### src/rtl/ser_pkg.sv
// Shared definitions for the serial word link (transmitter and receiver):
// FSM encoding, counter-width helper and the framing constants of the link.
package ser_pkg;

  typedef enum logic {
    S_IDLE  = 1'b0,
    S_SHIFT = 1'b1
  } ser_state_e;

  localparam int SER_WORD_MIN = 2;
  localparam int SER_WORD_MAX = 32;

  // Link framing: words travel MSB first, bit 0 is flagged by a high marker.
  localparam bit SER_MSB_FIRST = 1'b1;
  localparam bit SER_LSB_MARK  = 1'b1;

  function automatic int ser_cnt_w(input int word_size);
    return (word_size < 2) ? 1 : $clog2(word_size);
  endfunction

endpackage

### src/rtl/par2ser_hold.sv
// One-word holding register for par2ser, used only when PAR2SER_HOLD_EN is defined.
module par2ser_hold #(
  parameter int WIDTH = 8
) (
  input  logic             clk,
  input  logic             reset,
  input  logic             wr_en_i,
  input  logic [WIDTH-1:0] wr_data_i,
  input  logic             rd_en_i,
  output logic             hold_valid_o,
  output logic [WIDTH-1:0] hold_data_o
);

  logic             hold_valid_q;
  logic [WIDTH-1:0] hold_data_q;

  // Write and read never coincide: a write needs an empty slot, a read a full one.
  always_ff @(posedge clk) begin
    if (reset) begin
      hold_valid_q <= 1'b0;
    end else if (wr_en_i) begin
      hold_valid_q <= 1'b1;
    end else if (rd_en_i) begin
      hold_valid_q <= 1'b0;
    end
  end

  always_ff @(posedge clk) begin
    if (wr_en_i) begin
      hold_data_q <= wr_data_i;
    end
  end

  assign hold_valid_o = hold_valid_q;
  assign hold_data_o  = hold_data_q;

endmodule

### src/rtl/par2ser.sv
// Parallel-to-serial transmitter: MSB-first shifter with lsb_out framing marker.
// Define PAR2SER_HOLD_EN to add a one-word holding register in front of the shifter.
module par2ser
  import ser_pkg::*;
#(
  parameter int WORD_SIZE = 8
) (
  input  logic                 clk,
  input  logic                 reset,
  input  logic [WORD_SIZE-1:0] par_in,
  input  logic                 in_valid,
  output logic                 in_ready,
  output logic                 serial_out,
  output logic                 lsb_out,
  output logic                 busy
);

  localparam int              CW      = ser_cnt_w(WORD_SIZE);
  localparam logic [CW-1:0]   CNT_TOP = CW'(WORD_SIZE - 1);

  if (WORD_SIZE < SER_WORD_MIN || WORD_SIZE > SER_WORD_MAX || !SER_MSB_FIRST) begin : g_bad_cfg
    $error("par2ser: WORD_SIZE must lie in 2..32");
  end

  ser_state_e           state_q, state_d;
  logic [CW-1:0]        cnt_q, cnt_d;
  logic [WORD_SIZE-1:0] shreg_q, shreg_d;
  logic                 lsb_q, lsb_d;
  logic                 busy_q, busy_d;

  logic                 last_bit;
  logic                 shifter_free;
  logic                 load;
  logic [WORD_SIZE-1:0] load_data;

  assign last_bit     = (state_q == S_SHIFT) && (cnt_q == '0);
  assign shifter_free = (state_q == S_IDLE) || last_bit;

`ifdef PAR2SER_HOLD_EN
  logic                 accept;
  logic                 hold_valid;
  logic [WORD_SIZE-1:0] hold_data;

  assign in_ready  = !reset && !hold_valid;
  assign accept    = in_valid && in_ready;
  // A held word always goes first; a fresh word can only arrive while the slot is empty.
  assign load      = shifter_free && (hold_valid || accept);
  assign load_data = hold_valid ? hold_data : par_in;

  par2ser_hold #(
    .WIDTH(WORD_SIZE)
  ) u_hold (
    .clk          (clk),
    .reset        (reset),
    .wr_en_i      (accept && !shifter_free),
    .wr_data_i    (par_in),
    .rd_en_i      (shifter_free && hold_valid),
    .hold_valid_o (hold_valid),
    .hold_data_o  (hold_data)
  );
`else
  assign in_ready  = !reset && shifter_free;
  assign load      = in_valid && in_ready;
  assign load_data = par_in;
`endif

  // Next state: loading wins over the idle return, which keeps back-to-back words gap-free.
  always_comb begin
    state_d = state_q;
    cnt_d   = cnt_q;
    shreg_d = shreg_q;
    lsb_d   = ~SER_LSB_MARK;
    busy_d  = busy_q;
    if (load) begin
      state_d = S_SHIFT;
      cnt_d   = CNT_TOP;
      shreg_d = load_data;
      busy_d  = 1'b1;
    end else if (state_q == S_SHIFT) begin
      if (cnt_q == '0) begin
        state_d = S_IDLE;
        shreg_d = '0;
        busy_d  = 1'b0;
      end else begin
        cnt_d   = cnt_q - CW'(1);
        shreg_d = shreg_q << 1;
        lsb_d   = (cnt_q == CW'(1)) ? SER_LSB_MARK : ~SER_LSB_MARK;
      end
    end
  end

  always_ff @(posedge clk) begin
    if (reset) begin
      state_q <= S_IDLE;
      cnt_q   <= '0;
      shreg_q <= '0;
      lsb_q   <= 1'b0;
      busy_q  <= 1'b0;
    end else begin
      state_q <= state_d;
      cnt_q   <= cnt_d;
      shreg_q <= shreg_d;
      lsb_q   <= lsb_d;
      busy_q  <= busy_d;
    end
  end

  // The shifter MSB is the line bit; it is cleared whenever the FSM is idle.
  assign serial_out = shreg_q[WORD_SIZE-1];
  assign lsb_out    = lsb_q;
  assign busy       = busy_q;

endmodule

### config.mk
export PLATFORM = ihp-sg13g2
export DESIGN_NAME = par2ser
export DESIGN_NICKNAME = d
export VERILOG_FILES = /design/src/rtl/ser_pkg.sv /design/src/rtl/par2ser_hold.sv /design/src/rtl/par2ser.sv
export SDC_FILE = /design/constraint.sdc
export NUM_CORES = 1
export LEC_CHECK = 0
export BUFFER_PORTS_ARGS = -buffer_cell sg13g2_buf_2
export CAP_MARGIN = 0
export CORE_AREA = 18 18 81 84
export CTS_CLUSTER_SIZE = 6
export DETAILED_ROUTE_END_ITERATION = 8
export DIE_AREA = 0 0 99 102
export PLACE_DENSITY = 0.58
export SLEW_MARGIN = 20
export SYNTH_ARGS = -nofsm -noshare
export SYNTH_HDL_FRONTEND = slang
export SYNTH_HIERARCHICAL = 1
export SYNTH_SLANG_ARGS = --single-unit
### constraint.sdc
create_clock -name clk -period 0.95 [get_ports clk]
set_input_delay 0.0475 -clock clk [delete_from_list [all_inputs] [get_ports clk]]
set_output_delay 0.0475 -clock clk [all_outputs]
set_load 0.02 [all_outputs]
==> flow_summary.ini, run 1 <==
[global_route]
antenna_found_initial = 0
grt_pass1_wl_um = 3710
grt_max_degree = 9
grt_usage = 0.0335
overflow = 0
grt_pass1_vias = 638

[critical_path]
cp.arrival_ns = 0.96
required_ns = 1.02
critPathCaptureType = flop
path_class = reg2reg
cp_max_fo = 8
rrSetupSlack_ns = 0.06
crit_path_start_kind = flop

[sta]
min_period_ns = 0.895
timing_hold_violations_final = 0
post-route-period-util = 0.942
fin_skew_ns = 0.000728
tightestPinTransition_ns = 0.269
slew_violations = 0
setup_viol = 0
fin_tns_setup_ns = 0
drv_fanout = 0
max_slew_margin = 0.893
fmax_mhz = 1120
grt_setup_unrepaired = no
finalWorstSetupSlack_ns = 0.0553

[routing]
viasPerCell = 5.72
vias = 629
drt_iter0_drc = 28
final_antenna_net_count = 0
wl_um = 2310
firstDrtPassIters = 4
post_drt_wl_per_cell_um = 21.0
drc = 0

[cells_and_area]
multiInputGateArea_um2 = 552
final_cells = 110
drive_above_1_share = 0.191
antenna_cells = 0
finalNetCount = 123
num-fill-cells = 270
area_growth_pct = 19.0
finalInstanceArea_um2 = 1580
layout.area.seq_um2 = 688

[clock_network]
clk_pin_slew_ns = 0.08
ctsHoldBuffers = 0
cts_buffers = 3
cts_tree = done
cts.root.buffer_cell = buf_2
cts_sinks = 14
htreeDepth = 1
cts_buffer_depth = 2
clk_latency_ns = 0.18

[job]
max_cap_violations = 0

[die]
die_y_um = 102
taps = 0
start_util = 0.331
placementRows = 17
die_x_um = 99
num_io_pins = 15
die_area_um2 = 10100
fp.coreArea_um2 = 4010

[placement]
place_hpwl_um = 1800
gp_congestion = 0.492
dpl_cell_area_um2 = 1550
post-place-cells = 107
place_ws_ns = 0.0665
port_buffers = 14

[power]
peakVddDrop_uv = 2460
p_leak_uw = 0.154
p_per_area_nw_per_um2 = 775

[yosys]
synth_area_per_cell_um2 = 17.2
synthTopCellsByCount = nor3_1, dfrbpq_1, a221oi_1
netlist_instances = 77
mappedNetlistArea_um2 = 1330
synth.most_common_cell = nor3_1
synth_top_area_cell = dfrbpq_1
yosysWarningCount = 3
ys_seq_elements = 14
ys.flop_type = dfrbpq_1
ys_seq_area_frac = 0.516
synth_cell_type_count = 21
yosys.area.top_type_share = 0.516
synthTopCellsByArea = dfrbpq_1, nor3_1, a221oi_1

[outcome]
status = finished clean

[worst_hold_path]
hp-class = in2reg
-- through the flow --
step           hold slack [ns]  total power [µW]   util
2_1_floorplan            0.106              1010      -
3_3_place_gp             0.245              1050  0.386
3_5_place_dp             0.244              1050  0.386
4_1_cts                 0.0418              1230  0.393
5_1_grt                 0.0414              1270  0.394
6_report                0.0527              1220  0.394
-- per-layer routing --
metal   global-route usage  up-vias  wire [µm]
Metal4                   0        0         13
Metal1                   -      345          -
Metal2              0.0799      275       1170
Metal3              0.0561        9       1130
Metal5                   0        -          0
-- final timing paths --
| check | cells after the start | to | from |
|---|---|---|---|
| setup / recovery | 4 | shreg_q[2] | cnt_q[0] |
| hold / removal | 2 | cnt_q[1] | reset |
| setup reg to reg | 4 | shreg_q[2] | cnt_q[0] |
| hold reg to reg | 2 | busy | busy |
-- sequential cells by signal, summed over array words and instances (netlist names) --
register and cells:
shreg_q 8, busy 1, cnt_q 3, state_q 1
lsb_out 1
-- cells in the final DEF, fill, tap and decap left out, drive strengths merged, types with 2 or more instances in the layout --
cell type	Yosys	layout
a21oi	4	4
a221oi	9	9
and2	8	8
buf	6	26
dfrbpq	14	14
inv	3	3
nor2	5	5
nor3	17	17
o21ai	2	2
tiehi	1	14
-- critical path, cell delays in order (launching register included) --
cell and delay (ns):
dfrbpq_1 0.24, or3_1 0.18, buf_2 0.13, a221oi_1 0.17, nor3_1 0.07
-- repair_timing --
item	4_1_cts	5_1_grt
gates resized for setup	0	2
endpoints found under the setup margin	0	5
setup buffers	0	0
-- area by class of cell --
| class | count | area share |
|---|---|---|
| Clock buffer | 3 | 0.0172 |
| Timing Repair Buffer | 23 | 0.124 |
| Multi-Input combinational cell | 53 | 0.349 |
| Tie cell | 14 | 0.0643 |
| Sequential cell | 14 | 0.435 |
| Inverter | 3 | 0.0103 |
-- logic make-up after synthesis --
kind of cell	synth area share
mux	0.0137
buf+inv	0.0628
other cells	0.00546
xor+xnor	0.0109
simple gates	0.234
compound gates	0.157
flops	0.516
-- report_power, final --
part | total [µW] | switching [µW] | internal [µW]
logic | 167 | 93.2 | 74.3
registers | 873 | 24.1 | 849
clock network | 184 | 120 | 63.9
Power figures use the tool's default switching activity.
==> inputs of run 2 (changes only) <==
--- a/config.mk
+++ b/config.mk
@@ -5,13 +5,14 @@
 export SDC_FILE = /design/constraint.sdc
 export NUM_CORES = 1
 export LEC_CHECK = 0
-export BUFFER_PORTS_ARGS = -buffer_cell sg13g2_buf_2
+export BUFFER_PORTS_ARGS = -buffer_cell sg13g2_buf_4
 export CAP_MARGIN = 0
 export CORE_AREA = 18 18 81 84
 export CTS_CLUSTER_SIZE = 6
 export DETAILED_ROUTE_END_ITERATION = 8
 export DIE_AREA = 0 0 99 102
 export PLACE_DENSITY = 0.58
+export REMOVE_ABC_BUFFERS = 1
 export SLEW_MARGIN = 20
 export SYNTH_ARGS = -nofsm -noshare
 export SYNTH_HDL_FRONTEND = slang
==> flow_summary.ini, run 2 (synthesis results as in run 1) <==
[clock_network]
cts_buffer_depth = 2
htreeDepth = 1
cts_buffers = 3
cts_tree = done
clk_latency_ns = 0.17
ctsHoldBuffers = 0
cts_sinks = 14
cts.root.buffer_cell = buf_2
clk_pin_slew_ns = 0.08

[die]
die_y_um = 102
start_util = 0.331
fp.coreArea_um2 = 4010
num_io_pins = 15
placementRows = 17
die_x_um = 99
taps = 0
die_area_um2 = 10100

[sta]
tightestPinTransition_ns = 0.159
fmax_mhz = 1180
max_slew_margin = 0.937
slew_violations = 0
drv_fanout = 0
setup_viol = 0
grt_setup_unrepaired = no
timing_hold_violations_final = 0
fin_tns_setup_ns = 0
post-route-period-util = 0.895
min_period_ns = 0.850
fin_skew_ns = 0.000306

[critical_path]
r2r_cells = 4
path_delay_family = simple AND/OR/NAND/NOR gates
crit_path_start_kind = flop
cp_max_fo = 5
cp.arrival_ns = 0.91
reg2reg_to = shreg_q[5]
crit_chain = or3_1, buf_2, a221oi_1, nor3_1
cp.buffers_inverters = 1
critPathCaptureType = flop
crit_path_top_delay_cell = dfrbpq_2
path_class = reg2reg
rrSetupSlack_ns = 0.1
slowest_delay_ns = 0.22
r2r_start = cnt_q[0]
required_ns = 1.01

[routing]
wl_um = 2330
viasPerCell = 5.64
drc = 0
post_drt_wl_per_cell_um = 19.9
firstDrtPassIters = 4
final_antenna_net_count = 0
drt_iter0_drc = 124
vias = 660

[cells_and_area]
multiInputGateArea_um2 = 555
utilization = 0.429
layout.area.seq_um2 = 691
largest_reg_flops = 8
reg_top3 = shreg_q (8), cnt_q (3)
final_common_cell = nor3_1
final_cells = 117
num-fill-cells = 255
largest-register = shreg_q
layout_common_cells = nor3_1, tiehi, buf_4
finalNetCount = 130
antenna_cells = 0
drive_above_1_share = 0.231
area_growth_pct = 29.5

[global_route]
grt_pass1_wl_um = 3990
overflow = 0
grt_max_degree = 9
grt_pass1_vias = 658
antenna_found_initial = 0
grt_usage = 0.0355

[job]
max_cap_violations = 0

[placement]
place_hpwl_um = 1810
post-place-cells = 109
port_buffers = 14
gp_congestion = 0.455

[worst_hold_path]
min_path_cells = 2
min-delay-start = reset
worstHoldEndpoint = state_q
hp-class = in2reg

[power]
finalPower_uw = 1250
p_per_area_nw_per_um2 = 728
peakVddDrop_uv = 4150
p_leak_uw = 0.150

[outcome]
status = finished clean
==> run 2: cell types whose count changed in the layout (fill, tap and decap cells not counted), sizes merged <==
cell,delta
buf,+7
==> run 2: how the worst max path moves through the flow <==
stage | endpoint | start | cells past startpoint | slack, ns
4_1_cts | shreg_q[5] | cnt_q[2] | 4 | 0.03
5_1_grt | in_ready | cnt_q[0] | 3 | 0.02
6_report | shreg_q[5] | cnt_q[0] | 4 | 0.1
2_1_floorplan | shreg_q[7] | cnt_q[0] | 3 | 0.15
3_5_place_dp | shreg_q[5] | cnt_q[1] | 4 | 0.08
3_3_place_gp | shreg_q[2] | cnt_q[1] | 4 | 0.1
==> run 2: power breakdown <==
group	total [µW]	internal (µW)	switching, µW
combinational	201	101	99.6
sequential	875	852	23.3
clock	177	63.7	113
==> run 2: final cells by class <==
type,instances,share of cell area
clock buffers,3,0.0158
inverters,3,0.00949
multi-input cells,53,0.323
flip-flops and latches,14,0.402
tie cells,14,0.0591
repair buffers,30,0.191
==> run 2: metal layers <==
layer   track usage  wire length (µm)  vias up
Metal1            -                 -      359
Metal2       0.0973              1320      292
Metal3       0.0494               958        9
Metal4            0                54        0
Metal5            0                 0        -
==> run 2: stage by stage <==
stage	area (µm²)	hold WS [ns]	setup WS, ns
global placement	1640	0.220	0.0974
global route	1720	0.0132	0.0195
detailed placement	1640	0.220	0.0845
CTS	1680	0.0238	0.0328
floorplan	1360	0.103	0.147
finish	1720	0.0305	0.100
==> run 2: timing repair <==
| action | in CTS | in global routing |
|---|---|---|
| pin swaps | 0 | 2 |
| gates resized for setup | 3 | 3 |
| setup buffers | 2 | 4 |
| endpoints found under the setup margin | 1 | 8 |
==> inputs of run 3 (changes only) <==
--- a/config.mk
+++ b/config.mk
@@ -5,13 +5,14 @@
 export SDC_FILE = /design/constraint.sdc
 export NUM_CORES = 1
 export LEC_CHECK = 0
+export ABC_AREA = 1
 export BUFFER_PORTS_ARGS = -buffer_cell sg13g2_buf_4
 export CAP_MARGIN = 0
 export CORE_AREA = 18 18 81 84
 export CTS_CLUSTER_SIZE = 6
 export DETAILED_ROUTE_END_ITERATION = 8
 export DIE_AREA = 0 0 99 102
-export PLACE_DENSITY = 0.58
+export PLACE_DENSITY = 0.6
 export REMOVE_ABC_BUFFERS = 1
 export SLEW_MARGIN = 20
 export SYNTH_ARGS = -nofsm -noshare
==> flow_summary.ini, run 3 <==
[cells_and_area]
reg_top3 = shreg_q (8), cnt_q (3)
drive_above_1_share = 0.256
antenna_cells = 0
layout_common_cells = nand2_1, nor2b_1, tiehi, buf_4, dfrbpq_1
final_common_cell = nand2_1
largest_reg_flops = 8
area_growth_pct = 27.5
finalNetCount = 142
final_cells = 129
finalInstanceArea_um2 = 1790
largest-register = shreg_q

[yosys]
netlist_instances = 90
yosys.area.top_type_share = 0.490
ys_seq_area_frac = 0.490
synthTopCellsByCount = nand2_1, dfrbpq_1, nor2b_1
ys.flop_type = dfrbpq_1
synth.most_common_cell = nand2_1
synthTopCellsByArea = dfrbpq_1, nand2_1, nor2b_1
synth_area_per_cell_um2 = 15.6
ys_seq_elements = 14
yosysWarningCount = 3
mappedNetlistArea_um2 = 1400
synth_cell_type_count = 21
synth_top_area_cell = dfrbpq_1

[worst_hold_path]
min_path_cells = 3
min-delay-start = par_in[0]
worstHoldEndpoint = shreg_q[0]
hp-class = in2reg

[critical_path]
crit_path_start_kind = flop
r2r_cells = 8
path_class = reg2reg
cp_max_fo = 6
critPathCaptureType = flop
cp.arrival_ns = 0.96
required_ns = 1.01
rrSetupSlack_ns = 0.06
reg2reg_to = shreg_q[5]
r2r_start = cnt_q[1]

[placement]
place_ws_ns = 0.0480
port_buffers = 14
gp_congestion = 0.470
place_hpwl_um = 1820
dpl_cell_area_um2 = 1700
post-place-cells = 121

[global_route]
use_metal2 = 0.0884
grt_pass1_wl_um = 3900
top_usage_layer = Metal2
grt_util_metal4 = 0
grt_usage = 0.0359
grt_max_degree = 9
grt_pass1_vias = 683
antenna_found_initial = 0
overflow = 0
grtUsagemetal3 = 0.0580

[routing]
firstDrtPassIters = 4
viasPerCell = 5.05
wl_um = 2460
vias = 652
post_drt_wl_per_cell_um = 19.1
final_antenna_net_count = 0
drc = 0
drt_iter0_drc = 34

[sta]
fin_skew_ns = 0.00342
setup_viol = 0
timing_hold_violations_final = 0
min_period_ns = 0.894
max_slew_margin = 0.923
grt_setup_unrepaired = yes
fmax_mhz = 1120
finalWorstSetupSlack_ns = 0.0562
slew_violations = 0
tightestPinTransition_ns = 0.193
post-route-period-util = 0.941
drv_fanout = 0

[power]
p_per_area_nw_per_um2 = 701
peakVddDrop_uv = 10200
p_leak_uw = 0.145

[die]
placementRows = 17
die_x_um = 99
start_util = 0.349
die_y_um = 102
taps = 0
num_io_pins = 15
fp.coreArea_um2 = 4010
die_area_um2 = 10100

[outcome]
status = finished clean

[clock_network]
cts_buffers = 3
cts_tree = done
cts_buffer_depth = 2
cts.root.buffer_cell = buf_2
htreeDepth = 1
cts_sinks = 14
clk_latency_ns = 0.18
clk_pin_slew_ns = 0.08

[job]
max_cap_violations = 0
[run 3: cell count changes after synthesis, moves of 2 or more]
| cell | previous run | this run |
|---|---|---|
| nand2_1 | 1 | 24 |
| nor3_1 | 16 | 0 |
| nor2b_1 | 0 | 14 |
| a221oi_1 | 9 | 0 |
| and2_1 | 8 | 0 |
| nand4_1 | 0 | 7 |
| nor2_1 | 5 | 1 |
| buf_1 | 4 | 1 |
| nand2_2 | 0 | 3 |
| a21oi_2 | 0 | 2 |
| inv_4 | 0 | 2 |
[run 3: repair_timing]
item | in CTS | in global routing
setup endpoints to repair | 0 | 12
setup buffers | 0 | 5
hold buffers | 0 | 0
gates resized for setup | 0 | 7
[run 3: worst max path at each step]
stage                 endpoint  cells past startpoint     start  slack (ns)
finish              shreg_q[5]                      8  cnt_q[1]        0.06
CTS                 shreg_q[5]                      8  cnt_q[1]        0.02
floorplan           shreg_q[0]                      7  cnt_q[0]        0.11
global route        shreg_q[6]                      8  cnt_q[1]       -0.03
detailed placement  shreg_q[1]                      8  cnt_q[1]        0.05
global placement    shreg_q[1]                      8  cnt_q[1]        0.08
[run 3: final cells by class]
type / count / area [µm²]
clock buffers: 3 / 27.2
tie cells: 14 / 102
repair buffers: 26 / 308
flip-flops and latches: 14 / 691
inverters: 7 / 61.7
fillers: 264 / 2220
multi-input cells: 65 / 595
[run 3: metal layers]
layer / wire length, µm / share of wire / vias to the layer above
Metal3: 1100 / 0.45 / 6
Metal2: 1350 / 0.55 / 278
Metal1: - / - / 368
Metal4: 14 / 0.0057 / 0
Metal5: 0 / 0 / -
[run 3: cell families after synthesis]
kind of cell,Yosys count,synth area share
compound gates,10,0.0777
buf+inv,10,0.0829
flops,14,0.490
other cells,1,0.00518
simple gates,55,0.345
[run 3: critical path: stages (launching register included)]
cell      delay (ns)
dfrbpq_2        0.22
nor2_2          0.07
nand2_2         0.07
nand2_2         0.09
buf_8           0.10
nand4_1         0.09
nand2_1         0.05
nor2b_1         0.04
nor2b_1         0.05
[run 3: power breakdown]
group / switching, µW / internal, µW / total (µW)
sequential: 19.8 / 842 / 861
combinational: 104 / 97.5 / 201
clock: 124 / 64.0 / 188
total: 248 / 1000 / 1250
[run 3: metrics by stage]
step	TNS [ns]	total power, µW	hold slack (ns)	utilization
3_3_place_gp	0	1050	0.217	0.423
2_1_floorplan	0	977	0.0974	-
6_report	0	1250	0.0186	0.445
3_5_place_dp	0	1060	0.217	0.423
5_1_grt	-0.150	1300	0.00114	0.445
4_1_cts	0	1230	0.0154	0.430
